File: config.mk
export PLATFORM = ihp-sg13g2
export DESIGN_NAME = esm_issue_select
export DESIGN_NICKNAME = d
export VERILOG_FILES = /design/src/rtl/esm_issue_select.sv
export SDC_FILE = /design/constraint.sdc
export NUM_CORES = 1
export LEC_CHECK = 0
export CAP_MARGIN = 20
export CORE_MARGIN = 35
export CORE_UTILIZATION = 40
export CTS_CLUSTER_DIAMETER = 120
export DETAILED_ROUTE_END_ITERATION = 8
export DONT_BUFFER_PORTS = 1
export MAX_ROUTING_LAYER = Metal4
export PLACE_DENSITY = 0.56
export SLEW_MARGIN = 0
export SYNTH_ARGS = -nofsm -noshare
export SYNTH_HDL_FRONTEND = slang
export SYNTH_SLANG_ARGS = --single-unit
File: constraint.sdc
create_clock -name clk -period 3.9 [get_ports clk]
set_clock_uncertainty 0.2 [all_clocks]
set_input_delay 0.39 -clock clk [delete_from_list [all_inputs] [get_ports clk]]
set_output_delay 0.39 -clock clk [all_outputs]
set_load 0.01 [all_outputs]
File: src/rtl/esm_issue_select.sv
// Issue-select stage: tracks buffer slots, their dependency rows,
// and offers the lowest-index ready slot over a valid/ready handshake.
//
// Ports:
//   clk, rst                  clock, synchronous active-high reset
//   alloc_valid/index/dep     write a dependency row into a slot
//   issue_valid/index/ready   offered slot and downstream acceptance
//   done_valid/index          completion notice, frees a slot
//   ready_mask                registered per-slot ready vector
//   occupancy                 number of valid slots
//   err                       sticky protocol-error flag
module esm_issue_select #(
    parameter int bs = 16,
    localparam int IW = $clog2(bs)
) (
    input  logic          clk,
    input  logic          rst,
    input  logic          alloc_valid,
    input  logic [IW-1:0] alloc_index,
    input  logic [bs-1:0] alloc_dep,
    output logic          issue_valid,
    output logic [IW-1:0] issue_index,
    input  logic          issue_ready,
    input  logic          done_valid,
    input  logic [IW-1:0] done_index,
    output logic [bs-1:0] ready_mask,
    output logic [IW:0]   occupancy,
    output logic          err
);

    logic [bs-1:0]          valid;
    logic [bs-1:0]          issued;
    logic [bs-1:0][bs-1:0]  dep;

    logic [bs-1:0]          valid_n;
    logic [bs-1:0]          issued_n;
    logic [bs-1:0][bs-1:0]  dep_n;
    logic [bs-1:0]          ready_n;
    logic [bs-1:0]          row;
    logic [bs-1:0]          cand;
    logic [IW:0]            occ_n;
    logic [IW-1:0]          pick;
    logic                   hs;
    logic                   done_ok;
    logic                   err_n;
    logic                   iv_n;
    logic [IW-1:0]          ii_n;

    always_comb begin
        hs       = issue_valid & issue_ready;
        done_ok  = done_valid & valid[done_index] & issued[done_index];
        valid_n  = valid;
        issued_n = issued;
        dep_n    = dep;
        row      = '0;

        if (hs)
            issued_n[issue_index] = 1'b1;

        // Free the slot and wake every waiter on it.
        if (done_ok) begin
            valid_n[done_index]  = 1'b0;
            issued_n[done_index] = 1'b0;
            for (int i = 0; i < bs; i++)
                dep_n[i][done_index] = 1'b0;
        end

        // Alloc is applied after done so a same-slot pair
        // replaces the old occupant with the new one.
        if (alloc_valid) begin
            row = alloc_dep & valid;
            row[alloc_index] = 1'b0;
            if (done_ok)
                row[done_index] = 1'b0;
            dep_n[alloc_index]    = row;
            valid_n[alloc_index]  = 1'b1;
            issued_n[alloc_index] = 1'b0;
        end

        err_n = err
              | (alloc_valid & valid[alloc_index]
                 & ~(done_ok & (done_index == alloc_index)))
              | (done_valid & ~done_ok);

        occ_n = '0;
        for (int i = 0; i < bs; i++) begin
            ready_n[i] = valid_n[i] & ~issued_n[i] & ~(|dep_n[i]);
            occ_n = occ_n + {{IW{1'b0}}, valid_n[i]};
        end

        // Candidate set excludes the slot accepted at this edge.
        cand = ready_mask;
        if (hs)
            cand[issue_index] = 1'b0;

        pick = '0;
        for (int i = bs - 1; i >= 0; i--)
            if (cand[i])
                pick = IW'(i);

        iv_n = issue_valid;
        ii_n = issue_index;
        if (!issue_valid || hs) begin
            iv_n = |cand;
            ii_n = pick;
        end
    end

    always_ff @(posedge clk) begin
        if (rst) begin
            valid       <= '0;
            issued      <= '0;
            dep         <= '0;
            ready_mask  <= '0;
            occupancy   <= '0;
            err         <= 1'b0;
            issue_valid <= 1'b0;
            issue_index <= '0;
        end else begin
            valid       <= valid_n;
            issued      <= issued_n;
            dep         <= dep_n;
            ready_mask  <= ready_n;
            occupancy   <= occ_n;
            err         <= err_n;
            issue_valid <= iv_n;
            issue_index <= ii_n;
        end
    end

endmodule

Yosys cells after proc, flatten, opt, wreduce, memory -nomap -nowiden
Index checks and enable logic that the tools add are counted.
- add/subtract/negate cells: 15
- $lt $le $gt $ge: 6
- eq/ne operators: 1
- mux-type cells: 41
- bitwise gates (word level): 103
- reductions and logical operators: 22
- operators by type and width (cell ; number):
    $mux W256 ; 2
    $and A16 B16 Y16 ; 23
    $reduce_or A16 Y1 ; 17
    $bwmux W256 ; 1
    $mux W16 ; 9
    $demux W16 S4 ; 1
    $mux W4 ; 16
    $add A5 B1 Y5 ; 11
    $not A16 Y16 ; 3
    $and A1 B1 Y1 ; 39
    $not A1 Y1 ; 34
    $or A16 B16 Y16 ; 2
    $lt A4 B5 Y1 const B ; 3
    $bmux W1 S4 ; 3
    $demux W1 S4 ; 3
    $ge A4 B1 Y1 const B ; 3
    $mux W1 ; 6
    $add A4 B1 Y5 ; 1
    $add A3 B1 Y4 ; 1
    $eq A4 B4 Y1 ; 1
    $add A2 B1 Y3 ; 1
    $logic_and A1 B1 Y1 ; 3
    $add A1 B1 Y2 ; 1
    $or A1 B1 Y1 ; 2
    2 further kinds ; 2
- flip-flop bits (word level): 315
- input port bits: 29
- logic and storage cells: 211

Depth between registers and ports, before layout
Gate-level depths: netlist (run 1).
- depth in word-level cells: 24
- mapped depth: 20

Least setup slack after synthesis (run 1)
No wires, ideal clock.
- path kind: in2reg
- from: in done_index[0]
- to: reg occupancy[2]
- arrival time: 2.568 ns
- required time: 3.578 ns
- path slack: 1.010 ns
- stages on the path: 19
- cell sequence: buf_8 -> buf_8 -> mux4_1 -> buf_1 -> or4_1 -> buf_1 -> a21oi_1 -> xnor2_1 -> buf_1 -> or2_1 -> buf_2 -> nand2_1 -> xor2_1 -> buf_2 -> nor2b_1 -> a22oi_1 -> nand3_1 -> a221oi_1 -> mux2_1
- cells in the longest elaborated chain, start to end: 24
- RTL lines (element ; RTL line ; RTL):
    from (decl) ; 25 ; input logic [IW-1:0] done_index,
    $lt A4 B5 Y1 (not written as such) or $ge A4 B1 Y1 (tied branches) ; 62 ; valid_n[done_index] = 1'b0;
    $logic_and A1 B1 Y1 (not written as such) ; 62 ;
    $mux W1 (not written as such) ; 62 ;
    $demux W1 S4 ; 62 ;
    $not A16 Y16 (no source line) ; - ;
    $and A16 B16 Y16 (no source line) ; - ;
    $mux W16 (*) ; 61 ; if (done_ok) begin
    $or A16 B16 Y16 (no source line) ; - ;
    $mux W16 (*) ; 70 ; if (alloc_valid) begin
    $add A1 B1 Y2 ; 88 ; occ_n = occ_n + {{IW{1'b0}}, valid_n[i]};
    $add A2 B1 Y3 ; 88 ;
    $add A3 B1 Y4 ; 88 ;
    $add A4 B1 Y5 ; 88 ;
    $add A5 B1 Y5 (10 in a row) ; 88 ;
    $add A5 B1 Y5 (*) ; 88 ;
    to (signal assigned) ; 124 ; occupancy <= occ_n;
    to (decl) ; 27 ; output logic [IW:0] occupancy,
Every way passes the cells marked *; elsewhere a longest branch is shown, timed or not. The select of a mux whose other input is x is not followed.
A chain may end at the register's enable or synchronous reset.

Worst setup path in the final report (run 1)
- from: reg issued[13]
- to: reg occupancy[2]
- cells in the longest elaborated chain, start to end: 21
- RTL lines (element ; RTL line ; RTL):
    from (decl) ; 32 ; logic [bs-1:0] issued;
    from (signal assigned) ; 121 ; issued <= issued_n;
    $bmux W1 S4 (*) ; 51 ; done_ok = done_valid & valid[done_index] & issued[done_index];
    $mux W1 (not written as such) (*) ; 51 ;
    $and A1 B1 Y1 (*) ; 51 ;
    $mux W16 (*) ; 61 ;
    $or A16 B16 Y16 (no source line) ; - ;
    $mux W16 (*) ; 70 ;
    $add A1 B1 Y2 ; 88 ;
    $add A2 B1 Y3 ; 88 ;
    $add A3 B1 Y4 ; 88 ;
    $add A4 B1 Y5 ; 88 ;
    $add A5 B1 Y5 (10 in a row) ; 88 ;
    $add A5 B1 Y5 (*) ; 88 ;
Marked as above.

==> results.toml, run 1 <==
[drt]
postRouteAntennaNets = 0
drtIter0Drc = 1186
wl_per_cell_um = 38.4
drc_errors = 0
metal2_length_um = 41200
drt-total-wl_um = 92200
first_pass_iters = 5
avgViaCountPerCell = 6.79
wl_metal4_um = 5280
routed-via-count = 16300
wl_metal3_um = 45800

[critical_path]
worstReg2RegStart = "issued[13]$_SDFF_PP0_"
r2r_end = "occupancy[2]$_SDFF_PP0_"
rrSetupSlack_ns = 0.68
reg2reg_depth = 14
crit_type = "reg -> reg"
cp-end-kind = "flop"
critPathMaxFanout = 8
crit_required_ns = 3.86
cp-start-kind = "flop"
cp_data_arrival_time_ns = 3.17

[floorplanning]
start_util_pct = 41.0
coreArea_um2 = 77700
die_area_um2 = 124000
num_tap_cells = 0
io-pin-count = 56
die_height_um = 352
placementRows = 73
die_w_um = 352

[sta]
timing.fmax_ghz = 0.311
relSlewSlack_pct = 65.7
tightest_slew_ns = 0.860
tns_ns = 0
period_needed_ns = 3.22
hold_slack_ns = 0.0130
min_period_over_period_pct = 82.4
fin_ws_ns = 0.685
rsz0062_at_grt = "no"
setup_viol = 0
hold_violations = 0
final_max_slew_viol_count = 0
drv_fanout = 0

[synthesis]
synth_warnings = 1
syn-cell-area_um2 = 31800
netlist.top_cell.by_area = "dfrbpq_1"
syn_inst = 2112
synth_cell_type_count = 35
ys_seq_elements = 315
yosysSeqAreaShare_pct = 48.5
synthTopCellsByArea = "dfrbpq_1 48%, a21oi_1 7.5%, nand2_1 7.2%, nand3_1 7.2%, buf_1 5.7%"
synth.top_cell.area_share_pct = 48.5
synth.avg_cell_area_um2 = 15.1

[cts]
cts_hold_buf = 0
clockBufferDepth = 3
cts_tree = "done"
cts_num_sinks = 315
cts_resized = 0
cts_root_buf = "buf_16"
clk_latency_ns = 0.28
cts_htree_levels = 3
postCtsSetupRepairBufs = 0
cts_made_buffers = 49
clk_pin_slew_ns = 0.02

[pwr]
irDropWorstVdd_mv = 17.4
leakagePower_nw = 2760
power.density_nw_per_um2 = 212
finalPower_mw = 7.56

[cells_and_area]
area_delta_synth_final_pct = 12.1
layout.nets = 2431
nFillCells = 4701
post-route-util_pct = 45.9
fin_cells = 2403
final_cell_mix = "315 x nand2_1, 315 x dfrbpq_1, 315 x tiehi"
drive_above_1_share_pct = 2.46
finalInstanceArea_um2 = 35700

[placed_design]
placed_cells = 2351
gp_congestion = 0.683
dp_slack_ns = 0.550
dp_hpwl_um = 69300
numPortBuffers = 0
placed_area_um2 = 33400

[global_route]
grt_overflow_total = 0
grt_use_total_pct = 13.2
grt_pass1_vias = 16300
grt_pass1_wl_um = 132000
grt_max_degree = 277
antenna_found_initial = 2

[worst_hold_path]
whs_path_depth = 1
hp-class = "in -> reg"
hp-start = "rst"
worstHoldEndpoint = "dep[96]$_SDFF_PP0_"

[outcome]
outcome = "finished, final reports clean"

[job]
cap_viol_max_count = 0
## worst max path at each step
stage | to | slack (ns) | startpoint
floorplan | occupancy[2]$_SDFF_PP0_ | 1.01 | done_index[0]
global placement | occupancy[2]$_SDFF_PP0_ | 0.68 | done_index[1]
detailed placement | occupancy[2]$_SDFF_PP0_ | 0.55 | done_index[1]
CTS | occupancy[2]$_SDFF_PP0_ | 0.75 | issued[13]$_SDFF_PP0_
global route | occupancy[2]$_SDFF_PP0_ | 0.51 | issued[13]$_SDFF_PP0_
finish | occupancy[2]$_SDFF_PP0_ | 0.68 | issued[13]$_SDFF_PP0_
## layout make-up
cell class / instances / area [µm²] / area share [%]
antenna: 2 / 10.9 / 0.0305
clock buffer: 50 / 2270 / 6.35
inverter: 32 / 174 / 0.488
multi-input combinational: 1486 / 14100 / 39.4
sequential: 315 / 15400 / 43.2
tie: 315 / 2290 / 6.40
timing repair buffer: 203 / 1480 / 4.14
## flip-flops by register name (all words and copies together) (netlist names)
name and cells:
issued 16, issue_valid 1, ready_mask 16, dep 256
occupancy 5, issue_index 4, valid 16, err 1
## kinds of logic after synthesis
family / after synthesis / synth area share [%]
buffers and inverters: 310 / 7.41
AND/OR/NAND/NOR: 972 / 26.5
XOR/XNOR: 26 / 1.19
flip-flops: 315 / 48.5
multiplexers: 20 / 1.58
other: 1 / 0.0228
AO/OA/AOI/OAI: 468 / 14.9
## cells in the mapped netlist
master,count
buf_4,6
buf_2,15
and4_1,34
nor4_1,28
xnor2_1,17
nand2b_1,25
or2_1,22
xor2_1,9
nand3b_1,4
inv_1,32
nand4_1,29
and3_2,1
a221oi_1,52
a21oi_2,3
or4_1,14
nand2_2,1
and2_1,35
nor3_1,44
o21ai_1,52
nand2_1,315
a22oi_1,89
nor3_2,1
dfrbpq_1,315
mux2_1,13
nor2b_1,25
or3_1,2
tiehi,1
nor2_1,134
a21oi_1,262
and3_1,7
mux4_1,7
buf_1,251
a21o_1,10
buf_8,6
nand3_1,251
## where the power goes
group | switching (mW) | internal, mW | total [mW]
Sequential | 0.0187 | 4.40 | 4.42
Clock | 1.01 | 1.87 | 2.88
Combinational | 0.182 | 0.0751 | 0.257
Total | 1.21 | 6.35 | 7.56
## worst max-delay path: stages (launching register included)
cell	delay, ns
dfrbpq_1	0.22
mux2_1	0.14
o21ai_1	0.20
or4_1	0.36
a21oi_1	0.27
xnor2_1	0.16
xnor2_1	0.23
buf_1	0.19
nor2_1	0.07
o21ai_1	0.09
a21oi_1	0.13
nor3_2	0.21
xor2_1	0.18
a221oi_1	0.25
mux2_1	0.20
## layer usage
metal | part of all wire, % | global-route usage [%] | vias to the layer above
Metal4 | 5.7 | 0.501 | 0
Metal1 | - | - | 7882
Metal2 | 45 | 21.1 | 7853
Metal5 | 0 | - | -
Metal3 | 50 | 16.9 | 593
(Power assumes the default switching activity.)
==> run 2: changes to the inputs <==
==> constraint.sdc (replaced) <==
create_clock -name clk -period 3.25 [get_ports clk]
set_clock_uncertainty 0.2 [all_clocks]
set_input_delay 0.325 -clock clk [delete_from_list [all_inputs] [get_ports clk]]
set_output_delay 0.325 -clock clk [all_outputs]
set_load 0.01 [all_outputs]
==> run 2 against run 1 <==
Against the previous run: the run now ends with negative hold slack unresolved; wire length grew 0.88%; cell count up 1.3%; sequential cell count unchanged; worst setup slack worse by 0.42 ns; critical path depth unchanged; die area unchanged; power increased by 20%; combinational power is 21% higher; first-iteration DRC count up 12%; final area is 0.68% higher; count of clock-buffer cells in the layout stayed put; clock power grew 20%; critical path type unchanged.
==> results.toml, run 2 (synthesis gave the netlist of run 1 again) <==
[global_route]
grt_pass1_vias = 16600
grt_pass1_wl_um = 133000
grt_overflow_total = 0
antenna_found_initial = 2
grt_use_total_pct = 13.3
grt_max_degree = 277

[drt]
drtIter0Drc = 1324
metal2_length_um = 42500
wl_per_cell_um = 38.2
first_pass_iters = 5
routed-via-count = 16600
drc_errors = 0
postRouteAntennaNets = 0
wl_metal4_um = 5200
avgViaCountPerCell = 6.80
wl_metal3_um = 45300
drt-total-wl_um = 93000

[sta]
tightest_slew_ns = 0.671
period_needed_ns = 2.98
fin_ws_ns = 0.269
drv_fanout = 0
hold_slack_ns = -0.0586
relSlewSlack_pct = 73.2
min_period_over_period_pct = 91.7
rsz0062_at_grt = "no"
final_max_slew_viol_count = 0
tns_ns = 0
hold_violations = 43
setup_viol = 0
timing.fmax_ghz = 0.336

[pwr]
seqPwrFrac_pct = 58.4
power.density_nw_per_um2 = 253
p_sw_mw = 1.47
irDropWorstVdd_mv = 13.9
swShare_pct = 16.1
pwr-share-comb_pct = 3.4
leakagePower_nw = 2750
intPower_mw = 7.62
power_frac_clock_pct = 38.2

[worst_hold_path]
hp-class = "in -> reg"

[cells_and_area]
drive_above_1_share_pct = 2.47
post-route-util_pct = 46.2
area_delta_synth_final_pct = 12.9
largest_register_ffs = 256
final_cell_mix = "315 x nand2_1, 315 x dfrbpq_1, 315 x tiehi"
layout.nets = 2463
largest-register = "dep"
nFillCells = 4712
fin_cells = 2435

[placed_design]
dp_slack_ns = 0.176
numPortBuffers = 0
dp_hpwl_um = 70200
placed_cells = 2382
gp_congestion = 0.644

[critical_path]
cp_data_arrival_time_ns = 2.94
cp-end-kind = "flop"
cp_cell_sequence = "mux2_1 -> o21ai_1 -> or4_1 -> a21oi_1 -> xnor2_1 -> xnor2_1 -> buf_1 -> nor2_1 -> o21ai_1 -> a21oi_1 -> nor3_2 -> xor2_1 -> a221oi_1 -> mux2_1"
crit_type = "reg -> reg"
cp-start-kind = "flop"
max_stage_delay_ns = 0.28
critPathMaxFanout = 8
critPathSlowestCell = "or4_1"
crit_required_ns = 3.21

[cts]
cts_resized = 0
cts_num_sinks = 315
cts_tree = "done"
cts_made_buffers = 49
clockBufferDepth = 3
cts_htree_levels = 3
cts_root_buf = "buf_16"
clk_pin_slew_ns = 0.03
clk_latency_ns = 0.28

[floorplanning]
die_area_um2 = 124000
num_tap_cells = 0
die_w_um = 352
start_util_pct = 41.0
coreArea_um2 = 77700
placementRows = 73
io-pin-count = 56
die_height_um = 352

[outcome]
violations = "negative hold slack"
outcome = "finished, violations left"

[job]
cap_viol_max_count = 0
==> run 2: routing by layer <==
layer	vias up	part of all wire, %	track usage (%)
Metal4	0	5.6	0.402
Metal3	600	49	16.7
Metal2	8017	46	21.9
Metal1	7951	-	-
Metal5	-	0	-
==> run 2: through the flow <==
step / area (µm²) / total power, mW
after detailed placement: 33600 / 5.65
after CTS: 35900 / 9.08
final: 35900 / 9.09
after floorplan: 34100 / 5.61
after global placement: 33600 / 5.65
after global routing: 35900 / 9.26
==> run 2: timing repair <==
item | in CTS | in global routing
setup buffers | 0 | 0
hold endpoints to repair | 2 | 0
hold buffers | 1 | 0
==> run 2: power by group through the flow <==
stage | combinational, mW | sequential [mW] | clock (mW)
6_report | 0.311 | 5.31 | 3.47
5_1_grt | 0.344 | 5.31 | 3.61
4_1_cts | 0.299 | 5.31 | 3.47
3_5_place_dp | 0.297 | 5.35 | 0
3_3_place_gp | 0.295 | 5.35 | 0
2_1_floorplan | 0.275 | 5.34 | 0
==> run 2: path summary, 6_finish.rpt <==
path                    startpoint                           to  slack [ns]  depth (start not counted)
min reg2reg     dep[68]$_SDFF_PP0_           dep[68]$_SDFF_PP0_        0.07                          2
max reg2reg  issued[13]$_SDFF_PP0_      occupancy[2]$_SDFF_PP0_        0.27                         14
max          issued[13]$_SDFF_PP0_      occupancy[2]$_SDFF_PP0_        0.27                         14
min                            rst  issue_index[0]$_SDFFE_PP0P_       -0.06                          1
==> run 2: layout make-up <==
type                    count  area, µm²  share of cell area [%]
clock buffers              50       2270                    6.31
multi-input cells        1486      14100                    39.1
inverters                  32        174                   0.485
tie cells                 315       2290                    6.36
flip-flops and latches    315      15400                    42.9
diodes                      2       10.9                  0.0303
repair buffers            235       1720                    4.79
==> run 2: worst max-delay path, delay by kind of cell (launching register included) <==
| kind | cells | cell delay, ns |
|---|---|---|
| compound gates | 5 | 0.89 |
| xor+xnor | 3 | 0.50 |
| buf+inv | 1 | 0.20 |
| flops | 1 | 0.20 |
| mux | 2 | 0.33 |
| simple gates | 3 | 0.54 |
==> run 3: changes to the inputs <==
--- a/config.mk
+++ b/config.mk
@@ -13,6 +13,7 @@
 export DONT_BUFFER_PORTS = 1
 export MAX_ROUTING_LAYER = Metal4
 export PLACE_DENSITY = 0.56
+export RECOVER_POWER = 50
 export SLEW_MARGIN = 0
 export SYNTH_ARGS = -nofsm -noshare
 export SYNTH_HDL_FRONTEND = slang
==> run 3 against run 2 <==
Against the previous run: the flow still finishes with violations (negative hold slack); wire length is essentially flat; clock power about the same; utilization is essentially flat; non-clock buffer count unchanged; critical path depth did not move; register-to-register slack barely moved; first-iteration DRC count up 1.7%; final area about the same; critical path type unchanged; critical endpoint unchanged; highest routed layer unchanged.
==> results.toml, run 3 (synthesis gave the netlist of run 1 again) <==
[sta]
setup_viol = 0
final_max_slew_viol_count = 0
hold_slack_ns = -0.0601
min_period_over_period_pct = 92.1
drv_fanout = 0
hold_violations = 45
timing.fmax_ghz = 0.334
tightest_slew_ns = 0.673
period_needed_ns = 2.99
tns_ns = 0
relSlewSlack_pct = 73.2
rsz0062_at_grt = "no"

[drt]
wl_per_cell_um = 38.2
first_pass_iters = 5
routed-via-count = 16600
wl_metal4_um = 5120
postRouteAntennaNets = 0
drtIter0Drc = 1347
avgViaCountPerCell = 6.80
drt-total-wl_um = 92900
drc_errors = 0
metal2_length_um = 42500
wl_metal3_um = 45300

[placed_design]
gp_congestion = 0.644
placed_cells = 2382
dp_hpwl_um = 70200
numPortBuffers = 0
placed_area_um2 = 33600

[cells_and_area]
final_cell_mix = "315 x nand2_1, 315 x dfrbpq_1, 315 x tiehi"
layout.nets = 2463
area_delta_synth_final_pct = 12.8
fin_cells = 2435
regArea_um2 = 15400
largest-register = "dep"
multiInputGateArea_um2 = 14000
drive_above_1_share_pct = 2.22
finalInstanceArea_um2 = 35900
largest_register_ffs = 256
nFillCells = 4717

[floorplanning]
die_height_um = 352
num_tap_cells = 0
die_w_um = 352
io-pin-count = 56
start_util_pct = 41.0
die_area_um2 = 124000
coreArea_um2 = 77700
placementRows = 73

[global_route]
grt_max_degree = 277
antenna_found_initial = 2
grt_pass1_wl_um = 133000
grt_use_total_pct = 13.3
grt_overflow_total = 0
grt_pass1_vias = 16600

[cts]
postCtsSetupRepairBufs = 0
cts_tree = "done"
cts_made_buffers = 49
cts_num_sinks = 315
clk_latency_ns = 0.28
clockBufferDepth = 3
cts_htree_levels = 3
clk_pin_slew_ns = 0.03
cts_root_buf = "buf_16"

[outcome]
violations = "negative hold slack"
outcome = "finished, violations left"

[worst_hold_path]
whs_path_depth = 1
hp-class = "in -> reg"

[pwr]
irDropWorstVdd_mv = 13.8
finalPower_mw = 9.08
leakagePower_nw = 2750
power.density_nw_per_um2 = 253

[critical_path]
cp-start-kind = "flop"
crit_type = "reg -> reg"
reg2reg_depth = 14
crit_required_ns = 3.21
critPathMaxFanout = 8
cp-end-kind = "flop"
cp_data_arrival_time_ns = 2.95

[job]
cap_viol_max_count = 0
[run 3: area by class of cell]
class,count,area share [%]
flip-flops and latches,315,43.0
multi-input cells,1486,39.1
tie cells,315,6.36
clock buffers,50,6.31
repair buffers,235,4.78
inverters,32,0.485
diodes,2,0.0303
[run 3: routing by layer]
metal | share of wire (%) | GRT usage, %
Metal2 | 46 | 21.9
Metal4 | 5.5 | 0.402
Metal3 | 49 | 16.7
Metal5 | 0 | -
[run 3: timing repair]
| action | 4_1_cts | 5_1_grt |
|---|---|---|
| endpoints found under the hold margin | 2 | 0 |
| hold buffers | 1 | 0 |
| gates resized for setup | 0 | 0 |
[run 3: worst max-delay path, stage by stage, from the launching register on]
cell and delay (ns):
dfrbpq_1 0.20, mux2_1 0.13, o21ai_1 0.18, or4_1 0.28, a21oi_1 0.23, xnor2_1 0.15, xnor2_1 0.19, buf_1 0.20
nor2_1 0.08, o21ai_1 0.10, a21oi_1 0.13, nor3_2 0.18, xor2_1 0.16, a221oi_1 0.25, mux2_1 0.20
[run 3: metrics by stage]
step / hold WS [ns] / setup WS, ns / util (%)
5_1_grt: 0.0579 / 0.0605 / 46.2
4_1_cts: 0.00655 / 0.311 / 46.2
6_report: -0.0601 / 0.255 / 46.2
2_1_floorplan: 0.0537 / 0.425 / -
3_5_place_dp: 0.0659 / 0.176 / 43.3
3_3_place_gp: 0.0633 / 0.203 / 43.3
[run 3: final timing paths]
path                         start                          end  slack (ns)
max          issued[13]$_SDFF_PP0_      occupancy[2]$_SDFF_PP0_        0.26
min                            rst  issue_index[0]$_SDFFE_PP0P_       -0.06
max reg2reg  issued[13]$_SDFF_PP0_      occupancy[2]$_SDFF_PP0_        0.26
min reg2reg     dep[68]$_SDFF_PP0_           dep[68]$_SDFF_PP0_        0.07
[run 3: power breakdown]
group	total [mW]	switching (mW)	internal, mW
clock network	3.46	1.22	2.24
registers	5.31	0.0219	5.29
logic	0.311	0.218	0.0925
total	9.08	1.46	7.62
